[config.mk]
export PLATFORM = ihp-sg13g2
export DESIGN_NAME = graph_window_ctrl
export DESIGN_NICKNAME = d
export VERILOG_FILES = /design/src/rtl/graph_window_ctrl.sv
export SDC_FILE = /design/constraint.sdc
export NUM_CORES = 1
export LEC_CHECK = 0
export BUFFER_PORTS_ARGS = -buffer_cell sg13g2_buf_2
export CAP_MARGIN = 25
export CELL_PAD_IN_SITES_DETAIL_PLACEMENT = 0
export CELL_PAD_IN_SITES_GLOBAL_PLACEMENT = 1
export CORE_MARGIN = 22
export CORE_UTILIZATION = 39
export DETAILED_ROUTE_END_ITERATION = 7
export MAX_ROUTING_LAYER = Metal4
export PLACE_DENSITY_LB_ADDON = 0.08
export SYNTH_ARGS = -nofsm -noshare
export SYNTH_HDL_FRONTEND = slang
export SYNTH_SLANG_ARGS = --single-unit
[constraint.sdc]
create_clock -name clk -period 1 [get_ports clk]
set_input_delay 0.2 -clock clk [delete_from_list [all_inputs] [get_ports clk]]
set_output_delay 0.2 -clock clk [all_outputs]
set_load 0.02 [all_outputs]
[src/rtl/graph_window_ctrl.sv]
// ---------------------------------------------------------------------------
// graph_window_ctrl
//
// Sequencer for the 32x32 binary image memory (one word per column, one bit
// per row, 5-bit read slice starting at a row offset). It has two jobs:
//   * LOAD : write a full image taken from a serial pixel stream, with the
//            row as the fast-moving address field.
//   * SCAN : visit every 5x5 window origin in raster order. It fetches five
//            column slices through the memory's 1-cycle registered read port
//            and presents each window as 25 bits on a valid/ready handshake.
// This block is the only master of the memory's en/RW/coladdr/rowaddr/data_in
// pins.
//
// Optional build macro: GRAPH_WIN_ABORT_EN adds an 'abort' input. When abort
// is high in any busy state, the FSM returns to IDLE on the next edge and no
// done pulse is produced.
//
// Ports:
//   clk, rst_n              clock, asynchronous active-low reset
//   abort                   (GRAPH_WIN_ABORT_EN only) cancel current job
//   start_load, start_scan  job start pulses, honoured only in IDLE
//   pix_data, pix_valid     serial pixel stream in
//   pix_ready               high while loading
//   mem_en, mem_rw          memory enable, 1=read / 0=write
//   mem_wdata               write bit
//   mem_col, mem_row        column (word) and row (bit) address
//   mem_rdata               5-bit read slice, one cycle after the read
//   win_valid, win_ready    window handshake
//   win_data                bit 5k+j = pixel(col0+k, row0+j)
//   win_col, win_row        window origin
//   win_last                final window of the scan (with win_valid)
//   busy                    FSM not in IDLE
//   done                    one-cycle pulse at the end of a load or scan
// ---------------------------------------------------------------------------
module graph_window_ctrl #(
  parameter int STRIDE  = 1,
  parameter int IMG_DIM = 32,
  parameter int WIN     = 5
) (
  input  logic        clk,
  input  logic        rst_n,
`ifdef GRAPH_WIN_ABORT_EN
  input  logic        abort,
`endif
  input  logic        start_load,
  input  logic        start_scan,
  input  logic        pix_data,
  input  logic        pix_valid,
  output logic        pix_ready,
  output logic        mem_en,
  output logic        mem_rw,
  output logic        mem_wdata,
  output logic [4:0]  mem_col,
  output logic [4:0]  mem_row,
  input  logic [4:0]  mem_rdata,
  output logic        win_valid,
  input  logic        win_ready,
  output logic [24:0] win_data,
  output logic [4:0]  win_col,
  output logic [4:0]  win_row,
  output logic        win_last,
  output logic        busy,
  output logic        done
);

  // Largest legal origin is the last multiple of STRIDE that keeps the whole
  // window inside the image (27 for a 32-pixel side and a 5-pixel window).
  localparam int SPAN = IMG_DIM - WIN;
  localparam int LAST = SPAN - (SPAN % STRIDE);
  localparam logic [5:0] LAST6    = 6'(LAST);
  localparam logic [5:0] STRIDE6  = 6'(STRIDE);
  localparam logic [9:0] PIX_LAST = 10'(IMG_DIM * IMG_DIM - 1);

  typedef enum logic [2:0] {
    IDLE = 3'd0,
    LOAD = 3'd1,
    RD   = 3'd2,
    OUT  = 3'd3,
    FIN  = 3'd4
  } state_t;

  state_t      state_q, state_d;
  logic [9:0]  pix_idx_q, pix_idx_d;
  logic [2:0]  sub_q, sub_d;
  logic [4:0]  col0_q, col0_d;
  logic [4:0]  row0_q, row0_d;
  logic [24:0] win_q, win_d;

  // Candidate next origin, one bit wider so the overflow past LAST is visible.
  logic [5:0]  col_step;
  logic [5:0]  row_step;

  assign col_step = {1'b0, col0_q} + STRIDE6;
  assign row_step = {1'b0, row0_q} + STRIDE6;

  // State and counter registers. Reset clears everything, and because every
  // memory pin is decoded from the state, mem_en also drops asynchronously.
  always_ff @(posedge clk or negedge rst_n) begin
    if (!rst_n) begin
      state_q   <= IDLE;
      pix_idx_q <= '0;
      sub_q     <= '0;
      col0_q    <= '0;
      row0_q    <= '0;
      win_q     <= '0;
    end else begin
      state_q   <= state_d;
      pix_idx_q <= pix_idx_d;
      sub_q     <= sub_d;
      col0_q    <= col0_d;
      row0_q    <= row0_d;
      win_q     <= win_d;
    end
  end

  // Next-state and memory-pin decode.
  always_comb begin
    state_d   = state_q;
    pix_idx_d = pix_idx_q;
    sub_d     = sub_q;
    col0_d    = col0_q;
    row0_d    = row0_q;
    win_d     = win_q;
    pix_ready = 1'b0;
    mem_en    = 1'b0;
    mem_rw    = 1'b0;
    mem_wdata = 1'b0;
    mem_col   = '0;
    mem_row   = '0;
    win_valid = 1'b0;
    done      = 1'b0;

    case (state_q)
      IDLE: begin
        // A load request takes priority and swallows a coincident scan start.
        if (start_load) begin
          state_d   = LOAD;
          pix_idx_d = '0;
        end else if (start_scan) begin
          state_d = RD;
          col0_d  = '0;
          row0_d  = '0;
          sub_d   = '0;
        end
      end

      LOAD: begin
        // The pixel index splits as {column, row}, with the row moving fastest.
        pix_ready = 1'b1;
        mem_col   = pix_idx_q[9:5];
        mem_row   = pix_idx_q[4:0];
        if (pix_valid) begin
          mem_en    = 1'b1;
          mem_wdata = pix_data;
          if (pix_idx_q == PIX_LAST) begin
            state_d = FIN;
          end else begin
            pix_idx_d = pix_idx_q + 10'd1;
          end
        end
      end

      RD: begin
        // Reads are issued for sub-steps 0..4. Each slice returns one cycle
        // later, so sub-step k stores the column read at step k-1. The row
        // address stays on row0 for the whole fetch because the returned slice
        // is only meaningful while the row offset is held.
        mem_row = row0_q;
        if (sub_q < 3'd5) begin
          mem_en  = 1'b1;
          mem_rw  = 1'b1;
          mem_col = col0_q + 5'(sub_q);
        end
        case (sub_q)
          3'd1:    win_d[4:0]   = mem_rdata;
          3'd2:    win_d[9:5]   = mem_rdata;
          3'd3:    win_d[14:10] = mem_rdata;
          3'd4:    win_d[19:15] = mem_rdata;
          3'd5:    win_d[24:20] = mem_rdata;
          default: win_d        = win_q;
        endcase
        if (sub_q == 3'd5) begin
          state_d = OUT;
          sub_d   = '0;
        end else begin
          sub_d = sub_q + 3'd1;
        end
      end

      OUT: begin
        // The window registers are not written here, so the presented window
        // stays stable for as long as the consumer stalls.
        win_valid = 1'b1;
        if (win_ready) begin
          if (col_step > LAST6) begin
            col0_d = '0;
            if (row_step > LAST6) begin
              state_d = FIN;
            end else begin
              row0_d  = row_step[4:0];
              state_d = RD;
            end
          end else begin
            col0_d  = col_step[4:0];
            state_d = RD;
          end
        end
      end

      FIN: begin
        done    = 1'b1;
        state_d = IDLE;
      end

      default: state_d = IDLE;
    endcase

`ifdef GRAPH_WIN_ABORT_EN
    // Abort only redirects the next state. A write issued in this cycle
    // still completes, and no done pulse is produced.
    if (abort && (state_q != IDLE)) begin
      state_d = IDLE;
      done    = 1'b0;
    end
`endif
  end

  assign busy     = (state_q != IDLE);
  assign win_data = win_q;
  assign win_col  = col0_q;
  assign win_row  = row0_q;
  assign win_last = (state_q == OUT) && ({1'b0, col0_q} == LAST6) &&
                    ({1'b0, row0_q} == LAST6);

endmodule

==> out/metrics.yaml, run 1 <==
clk_latency_ps: 240
yosysSeqAreaShare_pct: 49.5
totalWireLength_mm: 12.4
grt_pass1_wl_mm: 18.7
avgRoutedWirePerCell_um: 24.7
metal3_length_mm: 5.19
synth_top_cell_by_area: "dfrbpq_1"
grt_usage_pct: 9.37
path_max_fanout: 3
hold_path_class: "input port to flip-flop"
n_tap_cell: 0
design.core.area_mm2: 0.0124
synth_flop_cell: "dfrbpq_1"
syn_area_mm2: 0.00505
place_area_mm2: 0.00635
crit_type: "flip-flop to output pin"
rsz0062_at_grt: "true"
io_pins: 65
rows: 29
cts-htree-levels: 3
tightest_slew_ps: 239
crit_slowest_cell: "dfrbpq_2"
status: "finished with violations"
die_h_um: 158
antenna_cells: 0
start_kind: "flip-flop"
drt-metal2-wl_mm: 6.74
fmax_ghz: 0.745
antenna_found_initial: 0
drive_gt1_share_pct: 36.5
ys_warn_count: 1
place_congestion: 0.623
clk_pin_slew_ps: 50
powerDensity_mw_per_mm2: 1270
tns_ps: -10270
vias_per_cell: 5.63
cp_data_required_time_ps: 800
r2r_slack_ps: -270
routed-wl-metal4_um: 438
grt_pass1_vias: 2872
portBuffers: 64
nets: 509
yosysTopAreaCellShare_pct: 49.5
worstPathCellList: "or2_1, a221oi_1, nor3_1, xnor2_1, o21ai_1, buf_2"
hold_buffers: 0
setup_ws_ps: -342
clock-sinks: 51
synth_fp_nets: 310
slew_headroom_pct: 90.5
synth_most_common_cell: "dfrbpq_1"
synthTopCellsByArea: "dfrbpq_1, mux2_1, o21ai_1, nand2_1, a22oi_1"
dr.pass1.iters: 4
violations: "setup timing"
die_area_mm2: 0.0249
leakagePower_nw: 358
design_area_mm2: 0.00771
setup_viol: 65
place_hpwl_mm: 9.24
gr-total-overflow: 0
drc_errors: 0
final_util_pct: 62.1
yosysUniqueCellTypes: 31
syn_to_final_growth_pct: 52.6
fin_crit_ps: 1340
ys_top_cells_by_count: "dfrbpq_1, o21ai_1, mux2_1"
grt_max_degree: 9
avgSynthCellArea_um2: 17.0
holdWs_ps: 187
finalCritPeriodShare_pct: 134
vias: 2823
worstRegToRegCells: 10
max_stage_delay_ps: 190
synthCells: 298
die_w_um: 158
antenna_left: 0
arrival_ps: 1140
clockBufferDepth: 2
final_hold_viol_count: 0
min_path_cells: 2
drt_iter0_drc: 107
start_util_pct: 40.7
cts_made_buffers: 9
drv_fanout: 0
finClkSkew_ps: 8.87
ir_worst_vdd_v: 0.0285
cp-end-kind: "output pin"
cts_root_buf: "buf_4"
drv_slew: 0
cap_violations: 0
tritoncts: "built"
synth_seq_cells: 51
## layout make-up
class | count | area, um2
sequential | 51 | 2520
fill | 657 | 4710
timing repair buffer | 204 | 2430
inverter | 22 | 156
clock buffer | 10 | 138
multi-input combinational | 209 | 2430
clock inverter | 5 | 27.2
## metal layers
metal | up-vias | global-route usage [%] | share of wire, %
Metal5 | - | - | 0
Metal4 | 0 | 0 | 3.5
Metal3 | 47 | 10.2 | 42
Metal2 | 1281 | 17.6 | 55
Metal1 | 1495 | - | -
## path summary, 6_finish.rpt
| kind | from | endpoint |
|---|---|---|
| max in group asynchronous | rst_n | pix_idx_q[9] |
| min in group asynchronous | rst_n | state_q[2] |
| min | mem_rdata[4] | win_data[19] |
| min reg2reg | win_data[7] | win_data[7] |
| max | win_col[1] | mem_col[4] |
| max reg2reg | state_q[2] | win_col[1] |
## per-stage QoR
stage / setup WS [ps] / std cells / power, W
3_3_place_gp: -103 / 442 / 0.00730
4_1_cts: -354 / 482 / 0.00893
5_1_grt: -449 / 501 / 0.0103
2_1_floorplan: -117 / 298 / 0.00606
6_report: -342 / 501 / 0.00975
3_5_place_dp: -102 / 442 / 0.00734
## repair_timing
| action | in CTS | in global routing |
|---|---|---|
| gates resized for setup | 60 | 64 |
| endpoints found under the setup margin | 62 | 69 |
| setup buffers | 29 | 28 |
| pin swaps | 31 | 34 |
## registers in the layout, indices dropped and copies added, names as in the netlist
| name | cells |
|---|---|
| pix_idx_q | 10 |
| state_q | 3 |
| sub_q | 3 |
| win_col | 5 |
| win_data | 25 |
| win_row | 5 |
## layout by cell type, fill, tap and decap left out, types with 4 or more instances in the layout
cell,instances
and2_1,10
dfrbpq_1,37
nor2_1,6
and3_1,5
dfrbpq_2,14
a22oi_1,11
mux2_1,27
inv_1,21
nand2_1,18
buf_2,77
buf_8,29
nor3_2,4
nand2_2,9
nand3_1,8
a21o_1,9
buf_4,13
buf_16,8
nand3b_1,5
buf_1,87
a21oi_1,5
nand2b_1,8
a21oi_2,8
nor2_2,7
nor3_1,5
o21ai_1,35
xnor2_1,5
## cell families after synthesis
family | synth area share (%)
AO/OA/AOI/OAI | 14.1
AND/OR/NAND/NOR | 18.4
buffers and inverters | 5.28
XOR/XNOR | 2.30
flip-flops | 49.5
multiplexers | 10.5
## power breakdown
group,internal (W),switching (W)
clock network,0.000359,0.000486
registers,0.00375,0.000244
logic,0.00274,0.00217
total,0.00685,0.00290
## critical path, delay by kind of cell (launching register included)
family | cells | cell delay [ps]
flip-flops | 1 | 190
XOR/XNOR | 1 | 100
AO/OA/AOI/OAI | 2 | 280
buffers and inverters | 1 | 120
AND/OR/NAND/NOR | 2 | 210
Note: power is estimated with default switching activity, not from simulation.
==> run 2, diff against run 1 <==
CORE_UTILIZATION = 40   (was 39)
CTS_BUF_LIST = sg13g2_buf_2   (was not set)
GPL_TIMING_DRIVEN = 0   (was not set)
==> run 2 against run 1 <==
  * Register-to-register slack got worse by 40 ps
  * Clock power decreased by 20%
  * Final area decreased by 2.1%
  * The flow still finishes with violations (setup timing)
  * Global-route usage increased by 0.47 points
  * Critical path depth increased by 1
  * Die area decreased by 1.8%
  * Fmax decreased by 12%
  * Highest routed layer unchanged
  * Largest power group unchanged
==> out/metrics.yaml, run 2 (synthesized netlist as in run 1, its figures left out) <==
reg2reg_to: "win_col[3]"
cts_root_buf: "buf_2"
finalCritPeriodShare_pct: 153  # +18 points
vias: 2790  # -1.2%
drv_slew: 0  # unchanged
cap_violations: 0  # unchanged
totalWireLength_mm: 13.0  # +5.3%
cp_data_required_time_ps: 800  # about the same
hold_buffers: 0  # unchanged
rows: 29  # unchanged
crit_top_cell: "buf_2"
mostFrequentLayoutCells: "buf_2, buf_1, o21ai_1"
fin_crit_ps: 1530  # +184 ps
dp_cells: 383  # -13%
multiInputGateArea_mm2: 0.00241  # -1.0%
nets: 472  # -7.3%
crit_type: "flip-flop to output pin"
tritoncts: "built"
place_hpwl_mm: 8.71  # -5.8%
hold_path_class: "input port to flip-flop"
drive_gt1_share_pct: 40.3  # +3.8 points
grt_pass1_wl_mm: 19.1  # +2.4%
die_area_mm2: 0.0245  # -1.8%
tightest_slew_ps: 257  # +18.2 ps
grt_max_degree: 9  # unchanged
n_tap_cell: 0  # unchanged
path_buf_inv: 2  # +1
holdWs_ps: 140  # -46.4 ps
path_max_fanout: 2  # -1
drv_fanout: 0  # unchanged
clockBufferDepth: 2  # unchanged
worstPathCellList: "buf_2, or2_1, a221oi_1, nor2_1, xnor2_1, o21ai_1, buf_2"
drt_iter0_drc: 153  # +43%
grt_usage_pct: 9.84  # +0.47 points
crit_family: "compound AO/OA/AOI/OAI gates"
fillers: 663  # +0.91%
io_pins: 65  # unchanged
leakagePower_nw: 358  # -0.18%
pre_cts_slack_ps: -609  # -507 ps
clk_latency_ps: 270  # +30 ps
fin_total_pwr_w: 0.00994  # +1.9%
rsz0062_at_grt: "true"
grt_pass1_vias: 2829  # -1.5%
final_hold_viol_count: 0  # unchanged
largest_reg_flops: 25  # unchanged
drc_errors: 0  # unchanged
crit_slowest_cell: "dfrbpq_2"
die_w_um: 156  # -0.91%
powerDensity_mw_per_mm2: 1320  # +4.1%
violations: "setup timing"
worstHoldStart: "mem_rdata[1]"
whs_endpoint: "win_data[21]"
clock-sinks: 51  # unchanged
design.core.area_mm2: 0.0123  # -1.3%
mostFrequentLayoutCell: "buf_2"
ir_worst_vdd_v: 0.0124  # -57%
avgRoutedWirePerCell_um: 28.1  # +14%
antenna_cells: 0  # unchanged
gr-total-overflow: 0  # unchanged
antenna_found_initial: 0  # unchanged
worstRegToRegCells: 12  # +2
cts_made_buffers: 9  # unchanged
stdcell_count: 464  # -7.4%
cp-end-kind: "output pin"
fmax_ghz: 0.656  # -12%
slew_headroom_pct: 89.7  # -0.72 points
start_kind: "flip-flop"
status: "finished with violations"
r2r_start: "win_col[1]"
cp_num_cells: 7  # +1
r2r_slack_ps: -310  # -40 ps
clk_pin_slew_ps: 80  # +30 ps
start_util_pct: 41.2  # +0.52 points
die_h_um: 156  # -0.91%
min_path_cells: 2  # unchanged
syn_to_final_growth_pct: 49.4
cts-htree-levels: 3  # unchanged
setup_viol: 65  # unchanged
portBuffers: 63  # -1.6%
tns_ps: -11780  # -1510 ps
setup_ws_ps: -525  # -184 ps
antenna_left: 0  # unchanged
place_congestion: 0.626  # +0.56%
max_stage_delay_ps: 210  # +20 ps
finClkSkew_ps: 12.8  # +3.95 ps
arrival_ps: 1330  # +190 ps
regArea_mm2: 0.00253  # +0.36%
vias_per_cell: 6.01  # +6.7%
dr.pass1.iters: 4  # unchanged
[run 2: cell types whose count changed in the layout (fill, tap and decap cells not counted), moves of 3 or more]
cell,before,now
buf_8,29,32
buf_1,87,49
dfrbpq_2,14,19
buf_16,8,11
a21oi_2,8,3
a21oi_1,5,10
dfrbpq_1,37,32
buf_4,13,6
[run 2: metal layers]
| layer | vias to the layer above | wire (um) | GRT usage, % |
|---|---|---|---|
| Metal5 | - | 0 | - |
| Metal4 | 0 | 344 | 0 |
| Metal3 | 75 | 5740 | 10.9 |
| Metal1 | 1409 | - | - |
| Metal2 | 1306 | 6940 | 18.3 |
[run 2: worst register-to-register path: stages, from the launching register on]
cell      delay [ps]
dfrbpq_2         230
buf_1             80
buf_4            100
and2_2           120
buf_1             70
buf_1             70
buf_1             60
buf_1             70
buf_1             80
a21o_1           110
a21oi_1           70
o21ai_1          100
o21ai_1           50
[run 2: layout make-up]
cell class	instances	share of cell area, %
Buffer	10	3.13
Clock inverter	5	0.361
Multi-Input combinational cell	209	31.9
Timing Repair Buffer	157	27.7
Inverter	22	2.16
Clock buffer	10	1.20
Sequential cell	51	33.6
[run 2: power by group]
group          switching (W)  internal, W
Clock               0.000463     0.000214
Sequential          0.000258      0.00373
Combinational        0.00226      0.00301
Total                0.00298      0.00695
[run 2: repair_timing]
item	CTS	global route
gates cloned	0	0
pin swaps	44	35
setup endpoints to repair	68	68
setup buffers	53	28
gates resized for setup	118	55
[run 2: stage by stage]
| step | instance area [um2] | util [%] |
|---|---|---|
| finish | 7540 | 61.5 |
| CTS | 7170 | 58.4 |
| detailed placement | 5890 | 48.0 |
| global placement | 5730 | 46.7 |
| global route | 7540 | 61.5 |
| floorplan | 5150 | - |
[run 2: how the worst max path moves through the flow]
stage,startpoint,endpoint
after global placement,sub_q[1],mem_col[4]
after detailed placement,state_q[0],mem_wdata
after floorplan,win_col[0],mem_col[4]
final,sub_q[1],mem_col[3]
after CTS,win_col[1],mem_col[3]
after global routing,sub_q[1],mem_col[4]
==> run 3, diff against run 2 <==
CORE_ASPECT_RATIO = 0.7   (was not set)
==> run 3 against run 2 <==
  * The run still ends with setup timing unresolved
  * Global-route usage grew 0.28 points
  * Clock skew is 5.8 ps higher
  * Clock power rose by 5.5%
  * Routed wire length rose by 5.9%
  * Die area up 0.65%
  * Critical path type unchanged
==> out/metrics.yaml, run 3 (synthesized netlist as in run 1, its figures left out) <==
mostFrequentLayoutCells: "buf_2, buf_1, o21ai_1"
max_stage_delay_ps: 220  # about the same
final_hold_viol_count: 0  # unchanged
fmax_ghz: 0.665  # +1.4%
antenna_left: 0  # unchanged
min_path_cells: 2  # unchanged
grt_usage_pct: 10.1  # +0.28 points
vias: 2756  # -1.2%
hold_buffers: 0  # unchanged
gr-total-overflow: 0  # unchanged
crit_top_cell: "buf_2"
path_max_fanout: 3  # +1
place_area_mm2: 0.00589  # unchanged
clk_latency_ps: 280  # about the same
final_util_pct: 62.9  # +1.4 points
status: "finished with violations"
io_pins: 65  # unchanged
design_area_mm2: 0.00764  # +1.3%
portBuffers: 63  # unchanged
crit_family: "buffers and inverters"
avgRoutedWirePerCell_um: 29.0  # +3.4%
hold_path_class: "input port to flip-flop"
reg2reg_to: "win_col[0]"
dr.pass1.iters: 4  # unchanged
whs_endpoint: "win_data[10]"
cts-htree-levels: 3  # unchanged
worstPathCellList: "buf_8, buf_2, and2_2, a221oi_1, nor2_1, xnor2_1, o21ai_1, buf_2"
start_util_pct: 41.6  # +0.38 points
fin_crit_ps: 1500  # -20.8 ps
clock-sinks: 51  # unchanged
die_area_mm2: 0.0246  # +0.65%
grt_max_degree: 9  # unchanged
violations: "setup timing"
design.core.area_mm2: 0.0121  # -0.90%
setup_ws_ps: -505  # +20.8 ps
r2r_start: "state_q[0]"
grt_pass1_wl_mm: 20.2  # +5.7%
vias_per_cell: 5.80  # -3.5%
r2r_slack_ps: -280  # +30 ps
ir_worst_vdd_v: 0.0218  # +77%
rsz0062_at_grt: "true"
cap_violations: 0  # unchanged
die_h_um: 138  # -12%
start_kind: "flip-flop"
n_tap_cell: 0  # unchanged
tns_ps: -13870  # -2090 ps
multiInputGateArea_mm2: 0.00245  # +1.6%
holdWs_ps: 144  # +4.09 ps
cp-end-kind: "output pin"
regArea_mm2: 0.00253  # about the same
drc_errors: 0  # unchanged
metal3_length_mm: 6.18  # +7.8%
cp_data_required_time_ps: 800  # about the same
die_w_um: 178  # +14%
drv_slew: 0  # unchanged
drt-metal2-wl_mm: 7.44  # +7.2%
syn_to_final_growth_pct: 51.3
antenna_found_initial: 0  # unchanged
mostFrequentLayoutCell: "buf_2"
rows: 24  # -17%
worstHoldStart: "mem_rdata[0]"
worstRegToRegCells: 10  # -2
powerDensity_mw_per_mm2: 1320  # +0.52%
finClkSkew_ps: 18.6  # +5.76 ps
place_hpwl_mm: 9.17  # +5.4%
nets: 482  # +2.1%
routed-wl-metal4_um: 168  # -51%
fillers: 593  # -11%
largest_reg_flops: 25  # unchanged
tritoncts: "built"
drt_iter0_drc: 126  # -18%
cts_made_buffers: 9  # unchanged
clk_pin_slew_ps: 90  # about the same
path_buf_inv: 3  # +1
antenna_cells: 0  # unchanged
cts_root_buf: "buf_2"
setup_viol: 69  # +6.2%
drive_gt1_share_pct: 42.9  # +2.6 points
arrival_ps: 1300  # -30 ps
leakagePower_nw: 358  # about the same
finalCritPeriodShare_pct: 150  # -2.1 points
totalWireLength_mm: 13.8  # +5.9%
grt_pass1_vias: 2847  # +0.64%
crit_type: "flip-flop to output pin"
clockBufferDepth: 2  # unchanged
tightest_slew_ps: 250  # -7.37 ps
crit_slowest_cell: "dfrbpq_2"
place_congestion: 0.602  # -3.9%
slew_headroom_pct: 90.0  # +0.29 points
drv_fanout: 0  # unchanged
-- run 3: changes by cell type in the layout (fill, tap and decap cells not counted), moves of 2 or more --
| cell | delta |
|---|---|
| a21oi_1 | -2 |
| buf_8 | -3 |
| inv_1 | +3 |
| buf_4 | -2 |
| nand2_2 | +5 |
| nor2_1 | -2 |
| nand2_1 | -5 |
| nor2_2 | +2 |
| a21oi_2 | +2 |
| buf_2 | +14 |
-- run 3: layout make-up --
| type | count | share of cell area, % |
|---|---|---|
| clock buffer | 11 | 1.31 |
| buffer | 9 | 2.78 |
| inverter | 22 | 1.88 |
| sequential | 51 | 33.2 |
| timing repair buffer | 168 | 28.5 |
| clock inverter | 5 | 0.356 |
| multi-input combinational | 209 | 32.0 |
-- run 3: layer usage --
metal / vias up / GRT usage [%] / part of all wire (%)
Metal5: - / - / 0
Metal2: 1289 / 18.0 / 54
Metal3: 44 / 11.9 / 45
Metal1: 1423 / - / -
Metal4: 0 / 0 / 1.2
-- run 3: where the power goes --
group / switching (W) / total (W) / internal (W)
clock: 0.000481 / 0.000714 / 0.000233
sequential: 0.000286 / 0.00401 / 0.00373
combinational: 0.00235 / 0.00539 / 0.00304
total: 0.00311 / 0.0101 / 0.00700
-- run 3: worst max-delay path by stage --
stage / start / to / depth (start not counted) / slack (ps)
after global routing: win_col[1] / mem_col[4] / 8 / -600
after floorplan: win_col[0] / mem_col[4] / 6 / -120
after global placement: state_q[2] / win_data[21] / 4 / -300
after detailed placement: state_q[0] / mem_wdata / 9 / -560
final: win_col[1] / mem_col[3] / 8 / -500
after CTS: win_col[0] / mem_col[4] / 7 / -510
-- run 3: repair_timing --
action | in CTS | in global routing
endpoints found under the setup margin | 79 | 70
gates cloned | 0 | 0
setup buffers | 60 | 32
resized for setup | 120 | 55
hold endpoints to repair | 0 | 0
pin swaps | 38 | 46
-- run 3: stage by stage --
stage	power (W)	std cells	worst slack [ps]
2_1_floorplan	0.00606	298	-117
3_3_place_gp	0.00711	361	-299
3_5_place_dp	0.00725	383	-563
4_1_cts	0.00949	451	-507
5_1_grt	0.0106	475	-600
6_report	0.0101	475	-505
